### src/rtl/pio_fifo_pair.sv
// TX/RX FIFO pair for one PIO state machine.
// Both directions share one 2*DEPTH-entry storage array. Unjoined, TX owns the
// lower half and RX the upper half; when joined, the enabled direction owns the
// whole array and the other direction has zero capacity (reads empty and full).
// Reads are first-word-fall-through: dout is always the entry at the head pointer.
module pio_fifo_pair #(
   parameter  int WIDTH = 32,
   parameter  int DEPTH = 4,
   localparam int LW    = $clog2(2*DEPTH) + 1
) (
   input  logic             clk,
   input  logic             reset_n,
   // Join selector; "join" itself is a reserved word, hence join_mode.
   input  logic [1:0]       join_mode,
   input  logic             flush,
   input  logic             clr_flags,
   input  logic             tx_push,
   input  logic [WIDTH-1:0] tx_din,
   input  logic             tx_pull,
   output logic [WIDTH-1:0] tx_dout,
   output logic             tx_empty,
   output logic             tx_full,
   output logic [LW-1:0]    tx_level,
   input  logic             rx_push,
   input  logic [WIDTH-1:0] rx_din,
   input  logic             rx_pull,
   output logic [WIDTH-1:0] rx_dout,
   output logic             rx_empty,
   output logic             rx_full,
   output logic [LW-1:0]    rx_level,
   output logic             tx_over,
   output logic             rx_under
);

   localparam int AW = $clog2(2*DEPTH);

   // Encoding 2'b11 behaves exactly like JOIN_NONE but is kept distinct so a
   // change between 00 and 11 is still seen as a join change.
   typedef enum logic [1:0] {
      JOIN_NONE = 2'b00,
      JOIN_TX   = 2'b01,
      JOIN_RX   = 2'b10,
      JOIN_ALT  = 2'b11
   } join_e;

   // Pointers are relative to the direction's base entry and wrap at its capacity.
   typedef struct packed {
      logic [AW-1:0] head;
      logic [AW-1:0] tail;
      logic [LW-1:0] level;
   } fifo_t;

   join_e            join_q;
   fifo_t            tx_q, rx_q, tx_d, rx_d;
   logic [WIDTH-1:0] mem [2*DEPTH];

   logic [LW-1:0]    tx_cap, rx_cap;
   logic [AW-1:0]    rx_base;
   logic [AW-1:0]    tx_waddr, tx_raddr, rx_waddr, rx_raddr;
   logic             clear;
   logic             tx_push_ok, tx_pull_ok, rx_push_ok, rx_pull_ok;

   // Advance a relative pointer, wrapping at the current capacity.
   function automatic logic [AW-1:0] ptr_inc(input logic [AW-1:0] ptr,
                                             input logic [LW-1:0] cap);
      if ({1'b0, ptr} == cap - LW'(1))
         return '0;
      else
         return ptr + AW'(1);
   endfunction

   // Next pointer/level state for one direction.
   function automatic fifo_t fifo_next(input fifo_t         cur,
                                       input logic [LW-1:0] cap,
                                       input logic          clr,
                                       input logic          push_ok,
                                       input logic          pull_ok);
      fifo_t nxt;
      nxt = cur;
      if (clr) begin
         nxt = '0;
      end else begin
         if (push_ok) nxt.tail = ptr_inc(cur.tail, cap);
         if (pull_ok) nxt.head = ptr_inc(cur.head, cap);
         if (push_ok && !pull_ok)
            nxt.level = cur.level + LW'(1);
         else if (pull_ok && !push_ok)
            nxt.level = cur.level - LW'(1);
      end
      return nxt;
   endfunction

   // Capacity and storage base of each direction for the registered join mode.
   always_comb begin
      // NOTE: every output of a combinational block gets a default first, so no
      // path through the case can leave it unassigned and infer a latch.
      tx_cap  = LW'(DEPTH);
      rx_cap  = LW'(DEPTH);
      rx_base = AW'(DEPTH);
      case (join_q)
         JOIN_TX: begin
            tx_cap = LW'(2*DEPTH);
            rx_cap = '0;
         end
         JOIN_RX: begin
            tx_cap  = '0;
            rx_cap  = LW'(2*DEPTH);
            rx_base = '0;
         end
         default: ;
      endcase
   end

   // Status decode from registered state only; nothing here sees push/pull.
   assign tx_level = tx_q.level;
   assign rx_level = rx_q.level;
   assign tx_empty = (tx_q.level == '0);
   assign rx_empty = (rx_q.level == '0);
   assign tx_full  = (tx_q.level == tx_cap);
   assign rx_full  = (rx_q.level == rx_cap);

   // A join change flushes like an explicit flush and discards all traffic.
   assign clear = flush || (join_mode != join_q);

   assign tx_push_ok = tx_push && !tx_full  && !clear;
   assign tx_pull_ok = tx_pull && !tx_empty && !clear;
   assign rx_push_ok = rx_push && !rx_full  && !clear;
   assign rx_pull_ok = rx_pull && !rx_empty && !clear;

   // Absolute array addresses: TX always starts at entry 0.
   assign tx_waddr = tx_q.tail;
   assign tx_raddr = tx_q.head;
   assign rx_waddr = rx_base + rx_q.tail;
   assign rx_raddr = rx_base + rx_q.head;

   assign tx_dout = mem[tx_raddr];
   assign rx_dout = mem[rx_raddr];

   // Next-state for both directions.
   always_comb begin
      tx_d = fifo_next(tx_q, tx_cap, clear, tx_push_ok, tx_pull_ok);
      rx_d = fifo_next(rx_q, rx_cap, clear, rx_push_ok, rx_pull_ok);
   end

   // Pointer, level and join-mode registers.
   always_ff @(posedge clk or negedge reset_n) begin
      // NOTE: sequential state uses non-blocking assignments so every register
      // samples pre-edge values regardless of statement order.
      if (!reset_n) begin
         tx_q   <= '0;
         rx_q   <= '0;
         join_q <= JOIN_NONE;
      end else begin
         tx_q   <= tx_d;
         rx_q   <= rx_d;
         join_q <= join_e'(join_mode);
      end
   end

   // Storage writes; the two directions never target the same entry.
   always_ff @(posedge clk) begin
      // NOTE: the array has no reset; the levels alone define which entries are
      // valid, so clearing the contents would buy nothing.
      if (tx_push_ok) mem[tx_waddr] <= tx_din;
      if (rx_push_ok) mem[rx_waddr] <= rx_din;
   end

   // Sticky error flags; a set in the same cycle as a clear wins.
   always_ff @(posedge clk or negedge reset_n) begin
      if (!reset_n) begin
         tx_over  <= 1'b0;
         rx_under <= 1'b0;
      end else begin
         if (tx_push && tx_full)
            tx_over <= 1'b1;
         else if (clr_flags)
            tx_over <= 1'b0;

         if (rx_pull && rx_empty)
            rx_under <= 1'b1;
         else if (clr_flags)
            rx_under <= 1'b0;
      end
   end

endmodule

### config.mk
export PLATFORM = asap7
export DESIGN_NAME = pio_fifo_pair
export DESIGN_NICKNAME = d
export VERILOG_FILES = /design/src/rtl/pio_fifo_pair.sv
export SDC_FILE = /design/constraint.sdc
export NUM_CORES = 1
export LEC_CHECK = 0
export ABC_AREA = 1
export BUFFER_PORTS_ARGS = -buffer_cell BUFx4_ASAP7_75t_R
export CAP_MARGIN = 0
export CORE_MARGIN = 0.75
export CORE_UTILIZATION = 45
export CORNER = WC
export CTS_BUF_LIST = BUFx4_ASAP7_75t_R BUFx8_ASAP7_75t_R
export DETAILED_ROUTE_END_ITERATION = 6
export PLACE_DENSITY_LB_ADDON = 0.08
export SETUP_SLACK_MARGIN = 50.0
export SYNTH_ARGS = -nofsm -noshare
export SYNTH_HDL_FRONTEND = slang
export SYNTH_SLANG_ARGS = --single-unit
### constraint.sdc
# times in ps, capacitances in fF
create_clock -name clk -period 740 [get_ports clk]
set_clock_uncertainty 5 [all_clocks]
set_input_delay 148 -clock clk [delete_from_list [all_inputs] [get_ports clk]]
set_output_delay 148 -clock clk [all_outputs]
set_load 2 [all_outputs]
==> results.py, run 1 <==
metrics = {
    "clocking": {
        "cts_buffers": 40,
        "cts_max_path_buffers": 3,
        "cts.sinks": 280,
        "h-tree-depth": 2,
        "path_clk_slew_ps": 22,
        "root_buffer": "BUFx8",
        "cts-hold-fix-buffers": 0,
        "cts_tree": "done",
        "clk_latency_ps": 121,
    },
    "drt": {
        "drcViolationCount": 0,
        "postRouteAntennaNets": 0,
        "vias": 22395,
        "wl_per_cell_um": 3.01,
        "drtIter0Drc": 388,
        "dr.pass1.iters": 4,
        "wl_um": 8220,
        "avgViaCountPerCell": 8.19,
    },
    "cells_and_area": {
        "nFillCells": 3362,
        "ff_latch_area_um2": 83.7,
        "area_growth_syn_to_layout_pct": 9.86,
        "final_layout_size_suffix_gt1_share_pct": 29.8,
        "multi_input_area_um2": 163,
        "final_area_um2": 308,
        "antennaDiodeCount": 0,
        "fin_nets": 2600,
    },
    "critical_path": {
        "r2r_end": "mem[7][12]",
        "cp-startpoint": "tx_raddr[1]",
        "critPathRequiredTime_ps": 587,
        "critPathMaxFanout": 29,
        "endpoint": "tx_dout[17]",
        "rrSetupSlack_ps": 95,
        "worstPathArrival_ps": 536,
        "endpoint_kind": "primary output",
        "path_class": "reg2out",
        "r2r_start": "join_q[0]",
        "rr_worst_depth": 11,
        "cp-start-kind": "flip-flop",
    },
    "min_path": {
        "hold_class": "in2async",
    },
    "global_routing": {
        "grt_pass1_wl_um": 11900,
        "grt_overflow": 0,
        "grt_pass1_vias": 20177,
        "grt.total_usage_pct": 13.8,
        "grt_max_degree": 66,
    },
    "run_status": {
        "status": "finished clean",
    },
    "sta": {
        "fmax_mhz": 1450,
        "rsz0062_at_grt": "true",
        "setup_tns_ps": 0,
        "timing.final.crit_share_pct": 93.1,
        "setup_violations": 0,
        "drv_slew": 0,
        "slew_headroom_pct": 12.8,
        "holdWs_ps": 37.8,
        "finalCriticalPeriod_ps": 689,
        "finalHoldViolCount": 0,
        "worst_pin_slew_ps": 279,
    },
    "floorplan": {
        "core-area_um2": 618,
        "dieArea_um2": 699,
        "initial_core_util_pct": 45.3,
        "ios": 152,
        "die_height_um": 26.4,
        "num_rows": 92,
        "die_w_um": 26.4,
    },
    "pwr": {
        "ir_drop_mv": 1.15,
        "power.density_nw_per_um2": 4310,
        "leakagePower_nw": 4110,
        "p_total_w": 0.00132,
    },
    "synth": {
        "synth_top_area_share_pct": 26.7,
        "synth-warning-count": 1,
        "synth.top_cells.by_area": "DFFHQNx1 27%, OA21x2 11%, AO21x1 8.1%",
        "yosys.area.top_type": "DFFHQNx1",
        "synth.avg_cell_area_um2": 0.115,
        "syn_inst": 2437,
        "ys_async_sr_fraction_pct": 8.57,
        "ys_ff_latch": 280,
        "synth.cell_area_um2": 280,
        "ys.flop_type": "DFFHQNx1",
        "yosysUniqueCellTypes": 33,
        "ys_seq_area_share_pct": 29.9,
    },
    "place": {
        "hpwl_um": 4940,
        "io_buffers": 151,
        "place_area_um2": 292,
        "gp_congestion": 0.565,
    },
    "run": {
        "max-cap-violations": 0,
    },
}
-- flip-flops by register name, indices dropped and copies added, names as in the netlist --
register  cells
mem         256
rx_q          6
rx_level      4
tx_level      4
tx_raddr      3
tx_waddr      3
join_q        2
rx_under      1
tx_over       1
-- report_power, final --
part | switching [W] | leakage [nW] | total (W) | internal, W
combinational | 0.000228 | 3130 | 0.000530 | 0.000299
sequential | 0.0000168 | 791 | 0.000457 | 0.000439
clock | 0.000136 | 187 | 0.000338 | 0.000201
-- per-layer routing --
layer | track usage [%] | vias up | wire [µm]
M4 | 3.44 | 198 | 889
M2 | 32.7 | 12420 | 3170
M5 | 2.12 | 4 | 170
M7 | 0 | - | 0
M3 | 28.5 | 1478 | 3980
M6 | 0 | 0 | 3
M1 | - | 8295 | -
-- how the worst min path moves through the flow --
stage	to	slack (ps)	cells past startpoint
after CTS	join_q[0]	31	1
after detailed placement	mem[7][31]	71	1
final	rx_under	38	1
after global placement	mem[6][10]	72	1
after global routing	join_q[0]	27	1
after floorplan	mem[7][11]	69	1
-- final cells by class --
| type | count | area share, % |
|---|---|---|
| tie cells | 24 | 0.341 |
| repair buffers | 249 | 9.10 |
| clock inverters | 2 | 0.0427 |
| multi-input cells | 1568 | 53.0 |
| clock buffers | 64 | 3.26 |
| well taps | 184 | 1.74 |
| flip-flops and latches | 280 | 27.2 |
| inverters | 363 | 5.25 |
-- Yosys cell counts (all sizes together), types with 5 or more instances --
| cell type | number |
|---|---|
| INV | 363 |
| OA21 | 306 |
| AO21 | 258 |
| DFFHQN | 256 |
| NAND2 | 255 |
| NOR2 | 231 |
| BUF | 225 |
| OAI21 | 107 |
| AO221 | 60 |
| AO22 | 60 |
| AOI22 | 60 |
| OA22 | 54 |
| OAI22 | 48 |
| AND2 | 38 |
| OR3 | 37 |
| DFFASRHQN | 24 |
| AOI21 | 16 |
| OA211 | 9 |
| XOR2 | 8 |
| AND3 | 5 |
-- metrics by stage --
stage | util, % | setup slack, ps | instances
detailed placement | 47.2 | 68.3 | 2641
finish | 49.8 | 51.2 | 2734
floorplan | - | 168 | 2460
global placement | 47.2 | 75.3 | 2641
global route | 49.8 | 36.1 | 2734
CTS | 49.4 | 45.2 | 2726
-- worst max-delay path, cell delays in order (launching register included) --
cell and delay (ps):
DFFASRHQNx1 92, BUFx6f 41, INVx3 20, NOR2x2 30, BUFx12f 44, NAND2x1 22, OA211x2 42, NOR2x1 16
AO21x1 50, BUFx4 48
-- cells in the final DEF (no fill, tap or decap), types with 25 or more instances in the layout --
master and instances:
AOI22x1 60, INVx1 352, OAI22x1 48, NAND2x1 251
AO221x1 60, BUFx2 25, BUFx8 49, AO22x1 60
OA22x2 54, BUFx4 164, AO21x1 258, OAI21x1 107
DFFHQNx1 256, OR3x1 37, NOR2x1 221, BUFx3 25
OA21x2 306, AND2x2 38
-- logic make-up (layout without fill, tap and decap cells) --
family / Yosys count / count (layout) / synth area share, %
AOI/OAI and AO/OA: 982 / 982 / 39.2
DFF: 280 / 280 / 29.9
adders and majority gates: 2 / 2 / 0.0937
other: 1 / 24 / 0.0156
xor gates and xnor gates: 10 / 10 / 0.573
buffers and inverters: 588 / 678 / 11.9
and+or+nand+nor: 574 / 574 / 18.3
-- repair_timing --
action / CTS / global route
gates resized for setup: 52 / 35
gates cloned: 3 / 3
pin swaps: 2 / 0
setup buffers: 16 / 5
endpoints found under the setup margin: 58 / 41
No activity file was read; power rests on OpenSTA's default activity.
==> run 2: changes to the inputs <==
- CORE_UTILIZATION: 45 -> 60
- GPL_ROUTABILITY_DRIVEN: default -> 0
==> run 2 against run 1 <==
  * Clock power shrank 4%
  * Setup slack gained 2.4 ps
  * Final cell count shrank 0.40%
  * Via count grew 2.2%
  * Fmax grew 0.34%
  * Clock-buffer cell count shrank 6
  * Power shrank 0.91%
  * First-iteration DRC count grew 34%
  * Die area shrank 24%
  * Non-clock buffer count grew 15
  * Register-to-register slack lost 14 ps
  * Critical path depth shrank 1
  * Critical path type unchanged
  * Highest routed layer is now M5
==> results.py, run 2 (same netlist as run 1, synthesis figures left out) <==
metrics = {
    "pwr": {
        "comb_power_share_pct": 40.6,
        "switching_share_pct": 29.0,
        "leakagePower_nw": 4200,
        "p_seq_share_pct": 34.8,
        "switchingPower_w": 0.000380,
        "p_clk_share_pct": 24.6,
        "ir_drop_mv": 2.95,
        "power.density_nw_per_um2": 4250,
        "intPower_w": 0.000928,
    },
    "sta": {
        "setup_tns_ps": 0,
        "slew_headroom_pct": 14.5,
        "timing.final.crit_share_pct": 92.8,
        "worst_pin_slew_ps": 274,
        "finalCriticalPeriod_ps": 686,
        "setup_violations": 0,
        "fin_ws_ps": 53.5,
        "rsz0062_at_grt": "true",
        "fmax_mhz": 1460,
        "finalHoldViolCount": 0,
        "drv_slew": 0,
    },
    "floorplan": {
        "core-area_um2": 460,
        "die_w_um": 23.1,
        "num_rows": 79,
        "initial_core_util_pct": 60.9,
        "dieArea_um2": 534,
        "ios": 152,
        "die_height_um": 23.1,
    },
    "critical_path": {
        "rrSetupSlack_ps": 80,
        "critPathRequiredTime_ps": 587,
        "r2r_end": "mem[7][12]",
        "cp_top_family": "buffers and inverters",
        "r2r_start": "join_q[0]",
        "critPathMaxFanout": 32,
        "path_cells": "BUFx6f, INVx6, BUFx2, BUFx8, OA21x2, OR3x1, OA21x2, BUFx4",
        "cp-startpoint": "rx_q[7]",
        "endpoint_kind": "primary output",
        "critPathMaxStageDelay_ps": 86,
        "path_class": "reg2out",
        "path_common_cell": "OA21x2",
        "cp-start-kind": "flip-flop",
        "path_depth": 8,
        "cp_num_buf_inv": 5,
        "worstPathArrival_ps": 533,
        "cpMaxStageDelayCell": "DFFASRHQNx1",
        "rr_worst_depth": 12,
    },
    "cells_and_area": {
        "reg_top3": "mem (256), rx_q (6)",
        "area_growth_syn_to_layout_pct": 10.3,
        "fin_cells": 2723,
        "largest_reg_flops": 256,
        "mostFrequentLayoutCells": "352 x INVx1, 306 x OA21x2, 258 x AO21x1",
        "fin_util_pct": 67.2,
        "antennaDiodeCount": 0,
        "top_register": "mem",
        "fin_nets": 2614,
        "final_common_cell": "INVx1",
        "final_layout_size_suffix_gt1_share_pct": 30.6,
    },
    "clocking": {
        "root_buffer": "BUFx8",
        "path_clk_slew_ps": 22,
        "h-tree-depth": 2,
        "cts_buffers": 38,
        "cts_max_path_buffers": 3,
        "cts.sinks": 280,
        "cts_tree": "done",
        "clk_latency_ps": 121,
    },
    "drt": {
        "postRouteAntennaNets": 0,
        "drcViolationCount": 0,
        "dr.pass1.iters": 4,
        "drtIter0Drc": 519,
        "avgViaCountPerCell": 8.41,
        "wl_per_cell_um": 2.86,
        "vias": 22895,
        "wl_um": 7800,
    },
    "place": {
        "hpwl_um": 4660,
        "dp.cells": 2613,
        "dp_slack_ps": 60.6,
        "io_buffers": 151,
    },
    "global_routing": {
        "grt.total_usage_pct": 16.9,
        "grt_overflow": 0,
        "grt_pass1_vias": 20222,
        "grt_pass1_wl_um": 11200,
        "grt_max_degree": 59,
    },
    "run": {
        "max-cap-violations": 0,
    },
    "min_path": {
        "hold_class": "in2async",
    },
    "run_status": {
        "status": "finished clean",
    },
}
## run 2: cell types whose count changed in the layout (fill, tap and decap cells not counted), moves of 11 or more
cell and delta:
AO22x1 -11, AO22x2 +11, BUFx2 +16, BUFx3 -12, BUFx4 -21, BUFx4f +17
## run 2: worst reg2reg max path, stage delays in order, from the launching register on
cell	delay, ps
DFFASRHQNx1	99
BUFx2	55
XNOR2x2	71
NOR3x1	36
INVx1	29
NOR2x2	33
NAND2x2	38
NOR2x2	29
BUFx6f	67
BUFx2	95
NOR2x1	27
AO21x1	35
AO21x1	32
## run 2: what timing repair did
action,in CTS,in global routing
gates resized for setup,70,78
pin swaps,1,20
hold buffers,0,0
setup buffers,11,19
endpoints found under the setup margin,64,63
gates cloned,7,8
## run 2: final cells by class
| class | instances | area, µm² |
|---|---|---|
| multi-input combinational | 1568 | 163 |
| fill | 2534 | 151 |
| sequential | 280 | 83.7 |
| timing repair buffer | 264 | 30.2 |
| inverter | 363 | 16.2 |
| clock buffer | 58 | 9.27 |
| tap | 158 | 4.61 |
| tie | 24 | 1.05 |
| clock inverter | 7 | 0.423 |
| timing repair inverter | 1 | 0.0583 |
## run 2: worst max path at each step
stage / to
5_1_grt: rx_dout[8]
4_1_cts: tx_dout[17]
2_1_floorplan: mem[7][11]
6_report: rx_dout[14]
3_5_place_dp: mem[7][16]
3_3_place_gp: mem[7][10]
## run 2: layer usage
metal  vias up  track usage (%)  routed length, µm
M1        8324                -                  -
M6           0                0                  0
M3        1989             35.1               3800
M4         247             4.11               1200
M5           0             3.61                235
M2       12335             39.0               2570
M7           -                0                  0
## run 2: power by group through the flow
stage / registers, W / clock network (W) / logic (W)
6_report: 0.000457 / 0.000323 / 0.000532
3_3_place_gp: 0.000468 / 0 / 0.000515
5_1_grt: 0.000459 / 0.000335 / 0.000554
4_1_cts: 0.000457 / 0.000322 / 0.000526
2_1_floorplan: 0.000466 / 0 / 0.000415
3_5_place_dp: 0.000469 / 0 / 0.000519
## run 2: per-stage QoR
step / area, µm² / hold slack, ps / power [W]
2_1_floorplan: 281 / 69.4 / 0.000882
3_3_place_gp: 291 / 71.5 / 0.000983
3_5_place_dp: 291 / 72.2 / 0.000988
4_1_cts: 304 / 31.5 / 0.00130
5_1_grt: 309 / 27.1 / 0.00135
6_report: 309 / 33.3 / 0.00131
